File: src/rtl/spi_master_controller.sv
// SPI master: serialises 10-bit RAM commands onto SS_n/MOSI and captures read words from MISO.
// Latency: 15 cycles accept-to-ready for write/rd-addr frames, 24 for rd-data frames (defaults).
// Backpressure: cmd_ready is high only in IDLE; cmd_valid is ignored while a frame is in flight.
module spi_master_controller #(
  parameter int CMD_WIDTH   = 10,
  parameter int DATA_WIDTH  = 8,
  parameter int HOLD_CYCLES = 2,
  parameter int RD_LATENCY  = 3,
  parameter int GAP_CYCLES  = 1
) (
  input  logic                  clk,
  input  logic                  rst,
  input  logic                  cmd_valid,
  output logic                  cmd_ready,
  input  logic [CMD_WIDTH-1:0]  cmd_data,
  output logic [DATA_WIDTH-1:0] rd_data,
  output logic                  rd_valid,
  output logic                  seq_err,
  output logic                  busy,
  output logic                  SS_n,
  output logic                  MOSI,
  input  logic                  MISO
);

  // One shared down-counter serves every timed state; size it for the longest one.
  localparam int M1      = (CMD_WIDTH > DATA_WIDTH) ? CMD_WIDTH : DATA_WIDTH;
  localparam int M2      = (HOLD_CYCLES > RD_LATENCY) ? HOLD_CYCLES : RD_LATENCY;
  localparam int M3      = (M1 > M2) ? M1 : M2;
  localparam int CNT_MAX = (M3 > GAP_CYCLES) ? M3 : GAP_CYCLES;
  localparam int CNT_W   = (CNT_MAX < 2) ? 1 : $clog2(CNT_MAX);
  localparam int IDX_W   = (CMD_WIDTH < 2) ? 1 : $clog2(CMD_WIDTH);

  localparam logic [1:0] OP_RD_ADDR = 2'b10;
  localparam logic [1:0] OP_RD_DATA = 2'b11;

  typedef enum logic [2:0] {
    S_IDLE, S_START, S_CMD, S_SHIFT, S_HOLD, S_WAIT_RD, S_CAPTURE, S_GAP
  } state_t;

  state_t                state_q, state_d;
  logic [CNT_W-1:0]      cnt_q, cnt_d;
  logic [CMD_WIDTH-1:0]  cmd_q, cmd_d;
  logic [DATA_WIDTH-1:0] shift_q, shift_d;
  logic [DATA_WIDTH-1:0] rd_data_q, rd_data_d;
  logic                  rd_valid_q, rd_valid_d;
  logic                  seq_err_q, seq_err_d;
  logic                  rd_pend_q, rd_pend_d;
  logic                  rd_frame_q, rd_frame_d;
  logic                  ss_n_q, ss_n_d;
  logic                  mosi_q, mosi_d;
  logic [IDX_W-1:0]      bit_idx;
  logic                  cnt_last;
  logic [1:0]            opcode;

  assign cmd_ready = (state_q == S_IDLE) && !rst;
  assign busy      = (state_q != S_IDLE);
  assign rd_data   = rd_data_q;
  assign rd_valid  = rd_valid_q;
  assign seq_err   = seq_err_q;
  assign SS_n      = ss_n_q;
  assign MOSI      = mosi_q;
  assign cnt_last  = (cnt_q == '0);
  assign opcode    = cmd_data[CMD_WIDTH-1 -: 2];

  // Next-state, counter reloads, read tracking and the pin values for the next cycle.
  always_comb begin
    state_d    = state_q;
    cnt_d      = cnt_q;
    cmd_d      = cmd_q;
    shift_d    = shift_q;
    rd_data_d  = rd_data_q;
    rd_valid_d = 1'b0;
    seq_err_d  = 1'b0;
    rd_pend_d  = rd_pend_q;
    rd_frame_d = rd_frame_q;
    case (state_q)
      S_IDLE: begin
        if (cmd_valid) begin
          state_d    = S_START;
          cmd_d      = cmd_data;
          rd_frame_d = 1'b0;
          if (opcode == OP_RD_ADDR) begin
            rd_pend_d = 1'b1;
          end else if (opcode == OP_RD_DATA) begin
            // With nothing pending the slave takes this frame as a read address.
            if (rd_pend_q) begin
              rd_frame_d = 1'b1;
              rd_pend_d  = 1'b0;
            end else begin
              seq_err_d  = 1'b1;
              rd_pend_d  = 1'b1;
            end
          end
        end
      end
      S_START: state_d = S_CMD;
      S_CMD: begin
        state_d = S_SHIFT;
        cnt_d   = CNT_W'(CMD_WIDTH - 1);
      end
      S_SHIFT: begin
        if (!cnt_last) begin
          cnt_d = cnt_q - CNT_W'(1);
        end else if (rd_frame_q) begin
          state_d = S_WAIT_RD;
          cnt_d   = CNT_W'(RD_LATENCY - 1);
        end else begin
          state_d = S_HOLD;
          cnt_d   = CNT_W'(HOLD_CYCLES - 1);
        end
      end
      S_HOLD, S_WAIT_RD: begin
        if (!cnt_last) begin
          cnt_d = cnt_q - CNT_W'(1);
        end else if (state_q == S_HOLD) begin
          state_d = S_GAP;
          cnt_d   = CNT_W'(GAP_CYCLES - 1);
        end else begin
          state_d = S_CAPTURE;
          cnt_d   = CNT_W'(DATA_WIDTH - 1);
        end
      end
      S_CAPTURE: begin
        shift_d = {shift_q[DATA_WIDTH-2:0], MISO};
        if (!cnt_last) begin
          cnt_d = cnt_q - CNT_W'(1);
        end else begin
          state_d    = S_GAP;
          cnt_d      = CNT_W'(GAP_CYCLES - 1);
          rd_data_d  = shift_d;
          rd_valid_d = 1'b1;
        end
      end
      S_GAP: begin
        if (!cnt_last) cnt_d = cnt_q - CNT_W'(1);
        else           state_d = S_IDLE;
      end
      default: state_d = S_IDLE;
    endcase

    // Pins are registered, so they are decoded from the state being entered.
    bit_idx = cnt_d[IDX_W-1:0];
    ss_n_d  = (state_d == S_IDLE) || (state_d == S_GAP);
    mosi_d  = 1'b0;
    if (state_d == S_CMD)        mosi_d = cmd_d[CMD_WIDTH-1];
    else if (state_d == S_SHIFT) mosi_d = cmd_q[bit_idx];
  end

  // State and datapath registers; reset drops the frame immediately.
  always_ff @(posedge clk or posedge rst) begin
    if (rst) begin
      state_q    <= S_IDLE;
      cnt_q      <= '0;
      cmd_q      <= '0;
      shift_q    <= '0;
      rd_data_q  <= '0;
      rd_valid_q <= 1'b0;
      seq_err_q  <= 1'b0;
      rd_pend_q  <= 1'b0;
      rd_frame_q <= 1'b0;
      ss_n_q     <= 1'b1;
      mosi_q     <= 1'b0;
    end else begin
      state_q    <= state_d;
      cnt_q      <= cnt_d;
      cmd_q      <= cmd_d;
      shift_q    <= shift_d;
      rd_data_q  <= rd_data_d;
      rd_valid_q <= rd_valid_d;
      seq_err_q  <= seq_err_d;
      rd_pend_q  <= rd_pend_d;
      rd_frame_q <= rd_frame_d;
      ss_n_q     <= ss_n_d;
      mosi_q     <= mosi_d;
    end
  end

endmodule
File: config.mk
export PLATFORM = ihp-sg13g2
export DESIGN_NAME = spi_master_controller
export DESIGN_NICKNAME = d
export VERILOG_FILES = /design/src/rtl/spi_master_controller.sv
export SDC_FILE = /design/constraint.sdc
export NUM_CORES = 1
export LEC_CHECK = 0
export ABC_AREA = 1
export BUFFER_PORTS_ARGS = -buffer_cell sg13g2_buf_2
export CORE_ASPECT_RATIO = 0.9
export CORE_UTILIZATION = 45
export CTS_BUF_LIST = sg13g2_buf_16
export DETAILED_ROUTE_END_ITERATION = 12
export PLACE_DENSITY = 0.67
export SLEW_MARGIN = 0
export SYNTH_ARGS = -nofsm -noshare
export SYNTH_HDL_FRONTEND = slang
export SYNTH_SLANG_ARGS = --single-unit
File: constraint.sdc
create_clock -name clk -period 2.8 [get_ports clk]
set_clock_uncertainty 0.05 [all_clocks]
set_input_delay 0.56 -clock clk [delete_from_list [all_inputs] [get_ports clk]]
set_output_delay 0.56 -clock clk [all_outputs]
set_load 0.02 [all_outputs]
==> impl_results.md, run 1 <==
* Remaining Overflow, GRT at 0
* Hold Vio Cnt, Final at 0
* Register bit count reported by yosys at 38
* Worst reg2reg endpoint: MOSI
* Antenna diodes at 0
* Outcome: complete, no violations
* Final max-slew violation count at 0
* Worst Hold End: seq_err
* Worst Path Buf+Inv at 1
* Detailed Route WL at 4.84 mm
* Min-Delay Path Class: flip-flop to flip-flop
* Setup slack, reg-to-reg at 1.25 ns
* VDD IR max at 4.85 mV
* Critical-path cell list: nor2_2 -> nand2_1 -> nor2b_1 -> nor3_1 -> and2_1 -> inv_1 -> nand2_1 -> nor2_1 -> nand2_1 -> nand2_1
* First-pass DRT Iterations at 4
* CP most frequent cell: nand2_1
* NumNets Final at 255
* Synth Warn # at 1
* CP Max Fanout at 7
* Routed Metal4 length at 23 um
* Max-fanout violation count at 0
* Worst Hold Depth at 1
* CTS Root Cell: buf_16
* Num CTS Buffers at 9
* Post-CTS Setup Inserts at 0
* Number of global-route vias before repair at 1386
* Synth-to-layout area growth at 21.8%
* Routability congestion estimate at 0.475
* Clk buf depth at 2
* DIE AREA at 0.0142 sq mm
* Hold_ws at 0.211 ns
* Vias per Instance at 5.54
* Critical-path top delay cell: nor2b_1
* Worst Tran Pin Value at 0.337 ns
* Distinct cells, synth at 23
* Syn Area/Cell at 16.0 sq um
* Relative slew slack at 86.6%
* Crit. Startpoint: state_q[2]
* Fmax at 0.645 GHz
* Synthesized netlist net count at 212
* I/O pins at 28
* Clk sink count at 38
* Metal2 WL at 2.53 mm
* Minimum clock period after layout at 1.55 ns
* H-tree levels at 3
* Commonest non-fill, non-tap cells in the layout: 38 x dfrbpq_1, 35 x inv_1, 31 x nand2_1
* CTS resizes at 0
* Crit path launch type: flip-flop
* Port Buffers at 27
* Cell family with most CP delay: simple AND/OR/NAND/NOR gates
* RR Startpoint: state_q[2]
* Register area share after synthesis at 58.6%
* Antenna-violating nets left at 0
* Final HPWL DP at 3.75 mm
* Synth Cell Area at 0.00318 sq mm
* TritonCTS clock tree: done
* Final period util at 55.3%
* Final setup viols at 0
* Vias at 1335
* Post-synthesis instance total at 198
* Worst setup path class: flip-flop to flip-flop
* Initial DRC count at 76
* Commonest non-fill, non-tap cell in the layout: dfrbpq_1
* Tapcells at 0
* DIE WIDTH at 124 um
* Initial antenna violation count at 0
* Drt wl/cell at 20.1 um
* # Max-Cap Violations at 0
* HP Start: rd_pend_q
* Die Span Y at 115 um
* First-pass GRT wire length at 8.07 mm
* PD cells at 616 mW/mm^2
* Worst-Skew Late Latency at 0.16 ns
* Initial core utilization at 47.8%
* Std-Cell Rows at 20
* Leakage Power at 197 nW
* Residual DRC at 0
* Routed wl Metal3 at 2.29 mm
* Clock-pin slew on the worst setup and hold paths at 0.02 ns
* Hold_buf cts at 0
* Reg2reg path depth at 10
* Core Area at 0.00664 sq mm
* Crit path DAT at 1.54 ns
* Share of layout cells above drive strength 1 at 17.8%
* Unrepaired setup endpoints after global routing: false
* Largest net degree at the start of global routing at 9
* CP endpoint kind: flip-flop
* Crit-path max cell delay at 0.31 ns
* Gr usage total at 5.29%
* CP required at 2.79 ns
* Fin Setup TNS at 0 ns
[worst max-delay path by stage]
| stage | endpoint | slack [ns] | depth (start not counted) |
|---|---|---|---|
| 6_report | MOSI | 1.25 | 10 |
| 5_1_grt | rd_frame_q | 1.02 | 6 |
| 4_1_cts | MOSI | 1.20 | 10 |
| 3_5_place_dp | MOSI | 1.16 | 9 |
| 3_3_place_gp | MOSI | 1.18 | 9 |
| 2_1_floorplan | MOSI | 1.32 | 1 |
[registers in the layout (all words and copies together) (netlist names)]
signal and flops:
state_q 3, cnt_q 4, rd_data 8, seq_err 1, SS_n 1, MOSI 1, rd_valid 1, cmd_q 10
rd_pend_q 1, shift_q 7, rd_frame_q 1
[routing by layer]
layer   GRT usage [%]  vias up  share of wire [%]
Metal2           12.4      574                 52
Metal5              0        -                  0
Metal4              0        0               0.48
Metal1              -      753                  -
Metal3           9.20        8                 47
[synth_stat cells, drive strengths merged]
cell type  number  area, sq um
a21o            1         12.7
a21oi          12          109
a221oi          1         14.5
a22oi           3         32.5
and2            1         9.07
buf             5         43.5
dfrbpq         38         1860
inv            33          180
mux2            3         54.4
nand2          33          247
nand2b          2         18.1
nand3          14          127
nand4           1         10.9
nor2           22          171
nor2b           4         39.9
nor3            6         61.7
o21ai          17          154
xnor2           2         29.0
[through the flow]
stage          util [%]  std cells  power, mW  instance area, sq um  worst slack (ns)
2_1_floorplan         -        198       1.59                  3180              1.32
3_3_place_gp       51.9        230       1.75                  3450              1.18
3_5_place_dp       51.9        230       1.76                  3450              1.16
4_1_cts            58.3        241       2.40                  3870              1.20
5_1_grt            58.3        241       2.52                  3870              1.02
6_report           58.3        241       2.38                  3870              1.25
[report_power, final]
group	total [mW]	internal [mW]	switching, mW
Sequential	1.15	1.07	0.0816
Combinational	0.593	0.236	0.357
Clock	0.637	0.468	0.169
Total	2.38	1.77	0.607
[final cells by class]
cell class | count | area [sq um]
Multi-Input combinational cell | 122 | 1090
Clock buffer | 9 | 408
Inverter | 33 | 180
Fill cell | 365 | 2770
Sequential cell | 38 | 1860
Timing Repair Buffer | 37 | 318
Clock inverter | 2 | 10.9
[cells by family (layout without fill, tap and decap cells)]
kind of cell	after synthesis	in the layout	share of synthesized area [%]
muxes	3	3	1.71
AOI/OAI and AO/OA	34	34	10.2
xor gates and xnor gates	2	2	0.914
DFF	38	38	58.6
and+or+nand+nor	83	83	21.5
buffers and inverters	38	81	7.03
(Power assumes the default switching activity.)
==> run 2: changes to the inputs <==
Settings changed: PLACE_DENSITY 0.67 to 0.7.
Clock period 2.8 ns to 1.3 ns, I/O delays scaled along.
==> impl_results.md, run 2 (synthesis results as in run 1) <==
* Max reg flops at 10 (unchanged)
* NumNets Final at 281 (+10%)
* Initial antenna violation count at 0 (unchanged)
* Antenna-violating nets left at 0 (unchanged)
* Placed instance area at 0.00360 sq mm (+4.4%)
* Synth-to-layout area growth at 30.4%
* Core Area at 0.00664 sq mm (unchanged)
* Commonest non-fill, non-tap cells in the layout: 36 x dfrbpq_1, 33 x inv_1, 31 x buf_2
* TritonCTS clock tree: done
* Final period util at 101% (+46 points)
* Gr usage total at 5.74% (+0.45 points)
* Worst-Skew Late Latency at 0.16 ns (about the same)
* CTS Root Cell: buf_16
* Initial core utilization at 47.8% (unchanged)
* Commonest non-fill, non-tap cell in the layout: dfrbpq_1
* Crit path launch type: flip-flop
* Worst setup margin at -0.0176 ns (-1.27 ns)
* DIE AREA at 0.0142 sq mm (unchanged)
* Hold_ws at 0.203 ns (-0.00764 ns)
* Largest register by flop count: cmd_q
* PD cells at 1310 mW/mm^2 (+110%)
* Num CTS Buffers at 9 (unchanged)
* Antenna diodes at 0 (unchanged)
* Routed Metal4 length at 274 um (+1100%)
* Drt wl/cell at 20.7 um (+2.9%)
* Crit path DAT at 1.31 ns (-0.23 ns)
* Residual DRC at 0 (unchanged)
* Port Buffers at 27 (unchanged)
* Fmax at 0.759 GHz (+18%)
* Vias per Instance at 5.60 (+1.0%)
* Std-Cell Rows at 20 (unchanged)
* CP required at 1.29 ns (-1.50 ns)
* Place WS at -0.0239 ns (-1.18 ns)
* CP endpoint kind: flip-flop
* Final max-slew violation count at 0 (unchanged)
* Initial DRC count at 85 (+12%)
* CP Max Fanout at 3 (-4)
* Min-Delay Path Class: flip-flop to flip-flop
* Clk sink count at 38 (unchanged)
* Relative slew slack at 91.3% (+4.8 points)
* H-tree levels at 3 (unchanged)
* Design area at 0.00414 sq mm (+7.0%)
* Final setup viols at 1 (+1)
* Sequential Power Share at 45.3% (-3.1 points)
* Clk buf depth at 2 (unchanged)
* Largest net degree at the start of global routing at 9 (unchanged)
* Outcome: finished with violations
* Worst Tran Pin Value at 0.217 ns (-0.119 ns)
* Failing checks: negative setup slack
* Leakage Power at 186 nW (-5.4%)
* First-pass DRT Iterations at 4 (unchanged)
* # Max-Cap Violations at 0 (unchanged)
* Die Span Y at 115 um (unchanged)
* Routed wl Metal3 at 2.20 mm (-3.6%)
* Setup slack, reg-to-reg at -0.02 ns (-1.27 ns)
* Worst Hold Depth at 1 (unchanged)
* Sw power at 1.46 mW (+140%)
* Remaining Overflow, GRT at 0 (unchanged)
* Number of global-route vias before repair at 1517 (+9.5%)
* Max-fanout violation count at 0 (unchanged)
* Switching Fraction at 26.8% (+1.3 points)
* I/O pins at 28 (unchanged)
* DIE WIDTH at 124 um (unchanged)
* Comb pwr share at 29.5% (+4.6 points)
* First-pass GRT wire length at 8.96 mm (+11%)
* Crit-path max cell delay at 0.19 ns (-0.12 ns)
* Routability congestion estimate at 0.466 (-1.8%)
* Share of layout cells above drive strength 1 at 23.6% (+5.8 points)
* Clock-pin slew on the worst setup and hold paths at 0.02 ns (about the same)
* Critical-path top delay cell: dfrbpq_2
* Clk pwr share at 25.2% (-1.5 points)
* P_int at 3.97 mW (+120%)
* Minimum clock period after layout at 1.32 ns (-0.232 ns)
* Final HPWL DP at 4.01 mm (+6.9%)
* Worst setup path class: flip-flop to flip-flop
* Unrepaired setup endpoints after global routing: true
* Reg2reg path depth at 11 (+1)
* Tapcells at 0 (unchanged)
* VDD IR max at 12.3 mV (+150%)
* Hold Vio Cnt, Final at 0 (unchanged)
* Metal2 WL at 3.04 mm (+20%)
* Detailed Route WL at 5.52 mm (+14%)
* Vias at 1494 (+12%)
* Critical-path cell list: nor2_2 -> nand3_1 -> o21ai_1 -> nand2b_1 -> a22oi_1 -> inv_1 -> nand3_1 -> nand3_1 -> nand2_1 -> nand2_1 -> nand2_1
[run 2: path summary, 6_finish.rpt]
| check | start | end |
|---|---|---|
| setup / recovery | cnt_q[0] | MOSI |
| hold reg to reg | rd_pend_q | seq_err |
| hold / removal | rd_pend_q | seq_err |
| setup reg to reg | cnt_q[0] | MOSI |
| max in group asynchronous | rst | cmd_q[7] |
| min in group asynchronous | rst | rd_data[4] |
[run 2: power by group through the flow]
stage	sequential (mW)	combinational [mW]	clock, mW
finish	2.46	1.60	1.37
global route	2.50	1.81	1.43
CTS	2.46	1.51	1.39
detailed placement	2.46	1.42	0
global placement	2.45	1.40	0
floorplan	2.51	0.915	0
[run 2: repair_timing]
action / in CTS / in global routing
setup buffers: 5 / 5
cloned: 0 / 0
hold buffers: 0 / 0
pin swaps: 8 / 9
endpoints found under the setup margin: 1 / 11
resized for setup: 4 / 11
[run 2: cell type report]
| cell class | count | area, sq um |
|---|---|---|
| fillers | 338 | 2500 |
| flip-flops and latches | 38 | 1870 |
| multi-input cells | 122 | 1120 |
| repair buffers | 63 | 552 |
| clock buffers | 9 | 408 |
| inverters | 33 | 183 |
| clock inverters | 2 | 10.9 |
[run 2: critical path, delay by kind of cell (launching register included)]
| kind | cells | cell delay [ns] |
|---|---|---|
| AO/OA/AOI/OAI | 2 | 0.31 |
| buffers and inverters | 1 | 0.09 |
| flip-flops | 1 | 0.19 |
| AND/OR/NAND/NOR | 8 | 0.55 |
[run 2: through the flow]
step	util, %	total power, mW	setup TNS (ns)	instances
after floorplan	-	3.43	0	198
after global placement	54.2	3.85	0	246
after detailed placement	54.2	3.89	-0.0239	246
after CTS	61.2	5.36	0	262
after global routing	62.3	5.74	-0.171	267
final	62.3	5.43	-0.0176	267
[run 2: routing by layer]
metal | global-route usage [%] | share of wire (%)
Metal5 | 0 | 0
Metal2 | 15.6 | 55
Metal3 | 8.04 | 40
Metal4 | 0.630 | 5.0
==> run 3: changes to the inputs <==
Settings changed: ABC_AREA 1 to not set.
==> impl_results.md, run 3 <==
* Final max-slew violation count at 0 (unchanged)
* Cell family with most CP delay: simple AND/OR/NAND/NOR gates
* Min-Delay Path Class: input pin to flip-flop
* Clock-pin slew on the worst setup and hold paths at 0.02 ns (about the same)
* Port Buffers at 27 (unchanged)
* Most area-consuming cells after synthesis: dfrbpq_1 58%, mux2_1 14%, nand2_1 2.5%
* Initial core utilization at 48.0% (+0.15 points)
* Worst setup margin at 0.0269 ns (+0.0445 ns)
* First-pass GRT wire length at 8.41 mm (-6.2%)
* Share of layout cells above drive strength 1 at 26.6% (+3.0 points)
* Worst Tran Pin Value at 0.299 ns (+0.0812 ns)
* Worst-Skew Late Latency at 0.16 ns (about the same)
* Clk buf depth at 2 (unchanged)
* Synthesized netlist net count at 167 (-21%)
* Std-Cell Rows at 20 (unchanged)
* Post-synthesis instance total at 153 (-23%)
* Detailed Route WL at 5.43 mm (-1.7%)
* TritonCTS clock tree: done
* CP most frequent cell: o21ai_1
* Vias at 1341 (-10%)
* Register bit count reported by yosys at 38 (unchanged)
* Initial antenna violation count at 0 (unchanged)
* Hold_buf cts at 0 (unchanged)
* Crit path DAT at 1.26 ns (-0.05 ns)
* Synth-to-layout area growth at 25.4%
* WP depth at 6 (-5)
* Worst Hold Depth at 3 (+2)
* Synth Cell Area at 0.00320 sq mm (+0.86%)
* Drt wl/cell at 26.2 um (+27%)
* Vias per Instance at 6.48 (+16%)
* Antenna-violating nets left at 0 (unchanged)
* Final period util at 97.9% (-3.4 points)
* Worst setup path class: flip-flop to flip-flop
* CP endpoint kind: flip-flop
* Non-filler cells, final at 207 (-22%)
* Primary FF master, synth: dfrbpq_1
* First-pass DRT Iterations at 4 (unchanged)
* # Max-Cap Violations at 0 (unchanged)
* Synth Warn # at 1 (unchanged)
* Routability congestion estimate at 0.495 (+6.2%)
* Leakage Power at 198 nW (+5.9%)
* Pwr Total at 4.97 mW (-8.5%)
* Fmax at 0.785 GHz (+3.5%)
* Hold_ws at 0.240 ns (+0.0368 ns)
* Num CTS Buffers at 9 (unchanged)
* Distinct cells, synth at 29 (+26%)
* Critical-path top delay cell: nor3_1
* Post-synth top area cell: dfrbpq_1
* Residual DRC at 0 (unchanged)
* Final setup viols at 0 (-1)
* Register area share after synthesis at 58.1% (-0.50 points)
* H-tree levels at 3 (unchanged)
* Core Area at 0.00668 sq mm (+0.55%)
* Minimum clock period after layout at 1.27 ns (-0.0445 ns)
* I/O pins at 28 (unchanged)
* Gr usage total at 5.62% (-0.12 points)
* Dpl cells at 192 (-22%)
* Relative slew slack at 88.1% (-3.2 points)
* DIE WIDTH at 124 um (+0.30%)
* Metal2 WL at 3.00 mm (-1.3%)
* Max-fanout violation count at 0 (unchanged)
* Syn Area/Cell at 20.9 sq um (+31%)
* Commonest non-fill, non-tap cells in the layout: 35 x dfrbpq_1, 33 x buf_2, 25 x mux2_1
* Number of global-route vias before repair at 1281 (-16%)
* Top-count cell post-synth: dfrbpq_1
* Reg2reg path depth at 6 (-5)
* Largest register by flop count: cmd_q
* Crit path launch type: flip-flop
* Place WS at -0.0188 ns (+0.00508 ns)
* NumNets Final at 221 (-21%)
* Clk sink count at 38 (unchanged)
* CP Max Fanout at 6 (+3)
* Crit-path max cell delay at 0.29 ns (+0.10 ns)
* Final HPWL DP at 4.00 mm (-0.21%)
* CP required at 1.28 ns (about the same)
* VDD IR max at 7.61 mV (-38%)
* RR Startpoint: cnt_q[0]
* Routed wl Metal3 at 2.13 mm (-3.4%)
* Largest net degree at the start of global routing at 9 (unchanged)
* Die Span Y at 115 um (+0.30%)
* Top-area cell type share of the netlist area at 58.1% (-0.50 points)
* Routed Metal4 length at 297 um (+8.4%)
* Antenna diodes at 0 (unchanged)
* DIE AREA at 0.0143 sq mm (+0.60%)
* Most frequent cells after synthesis: 38 x dfrbpq_1, 25 x mux2_1, 11 x nand2_1
* PD cells at 1240 mW/mm^2 (-5.7%)
* Critical-path cell list: nor3_1 -> nand2b_1 -> inv_1 -> nor4_1 -> o21ai_1 -> o21ai_1
* Crit. Startpoint: cnt_q[0]
* Max reg flops at 10 (unchanged)
* CTS Root Cell: buf_16
* HP Start: cmd_data[9]
* Commonest non-fill, non-tap cell in the layout: dfrbpq_1
* Tapcells at 0 (unchanged)
* Hold Vio Cnt, Final at 0 (unchanged)
* Initial DRC count at 124 (+46%)
* Outcome: complete, no violations
* Remaining Overflow, GRT at 0 (unchanged)
* Worst Path Buf+Inv at 1 (unchanged)
[run 3: cell count changes after synthesis, moves of 5 or more]
cell,before,now
inv_1,33,8
mux2_1,3,25
nand2_1,31,11
nor2_1,19,2
o21ai_1,17,8
nand3_1,14,6
a21oi_1,12,7
and2_1,1,6
[run 3: cells by family after synthesis]
| family | synth area share [%] |
|---|---|
| and+or+nand+nor | 14.1 |
| DFF | 58.1 |
| muxes | 15.4 |
| AOI/OAI and AO/OA | 7.70 |
| buffers and inverters | 4.25 |
| xor gates and xnor gates | 0.453 |
[run 3: worst reg2reg max path, stage delays in order (launching register included)]
cell	delay, ns
dfrbpq_1	0.23
nor3_1	0.29
nand2b_1	0.16
inv_1	0.04
nor4_1	0.19
o21ai_1	0.10
o21ai_1	0.09
[run 3: power by group]
group          internal (mW)  switching, mW
logic                  0.617          0.560
registers               2.18          0.222
clock network           1.01          0.380
total                   3.81           1.16
[run 3: timing repair]
| action | 4_1_cts | 5_1_grt |
|---|---|---|
| resized for setup | 2 | 9 |
| pin swaps | 0 | 5 |
| setup buffers | 0 | 4 |
| endpoints found under the setup margin | 2 | 8 |
[run 3: path summary, 6_finish.rpt]
kind	slack [ns]	end
max in group asynchronous	0.51	cmd_q[6]
worst max-delay path	0.03	MOSI
worst max register to register	0.03	MOSI
min in group asynchronous	0.41	rd_pend_q
worst min-delay path	0.24	rd_frame_q
worst min register to register	0.24	cmd_q[8]
[run 3: stage by stage]
step | TNS [ns] | util (%) | cell area [sq um]
finish | 0 | 60.1 | 4020
global route | -0.0544 | 60.1 | 4020
CTS | 0 | 59.3 | 3960
detailed placement | -0.0188 | 52.9 | 3530
global placement | 0 | 52.9 | 3530
floorplan | 0 | - | 3200
[run 3: cell type report]
type,count,area [sq um]
Clock inverter,2,10.9
Sequential cell,38,1870
Clock buffer,9,408
Fill cell,332,2660
Timing Repair Buffer,51,461
Inverter,8,43.5
Multi-Input combinational cell,99,1220
[run 3: routing by layer]
metal	global-route usage, %	vias to the layer above	share of wire [%]
Metal1	-	678	-
Metal2	16.3	603	55
Metal3	7.61	60	39
Metal4	0	0	5.5
Metal5	0	-	0
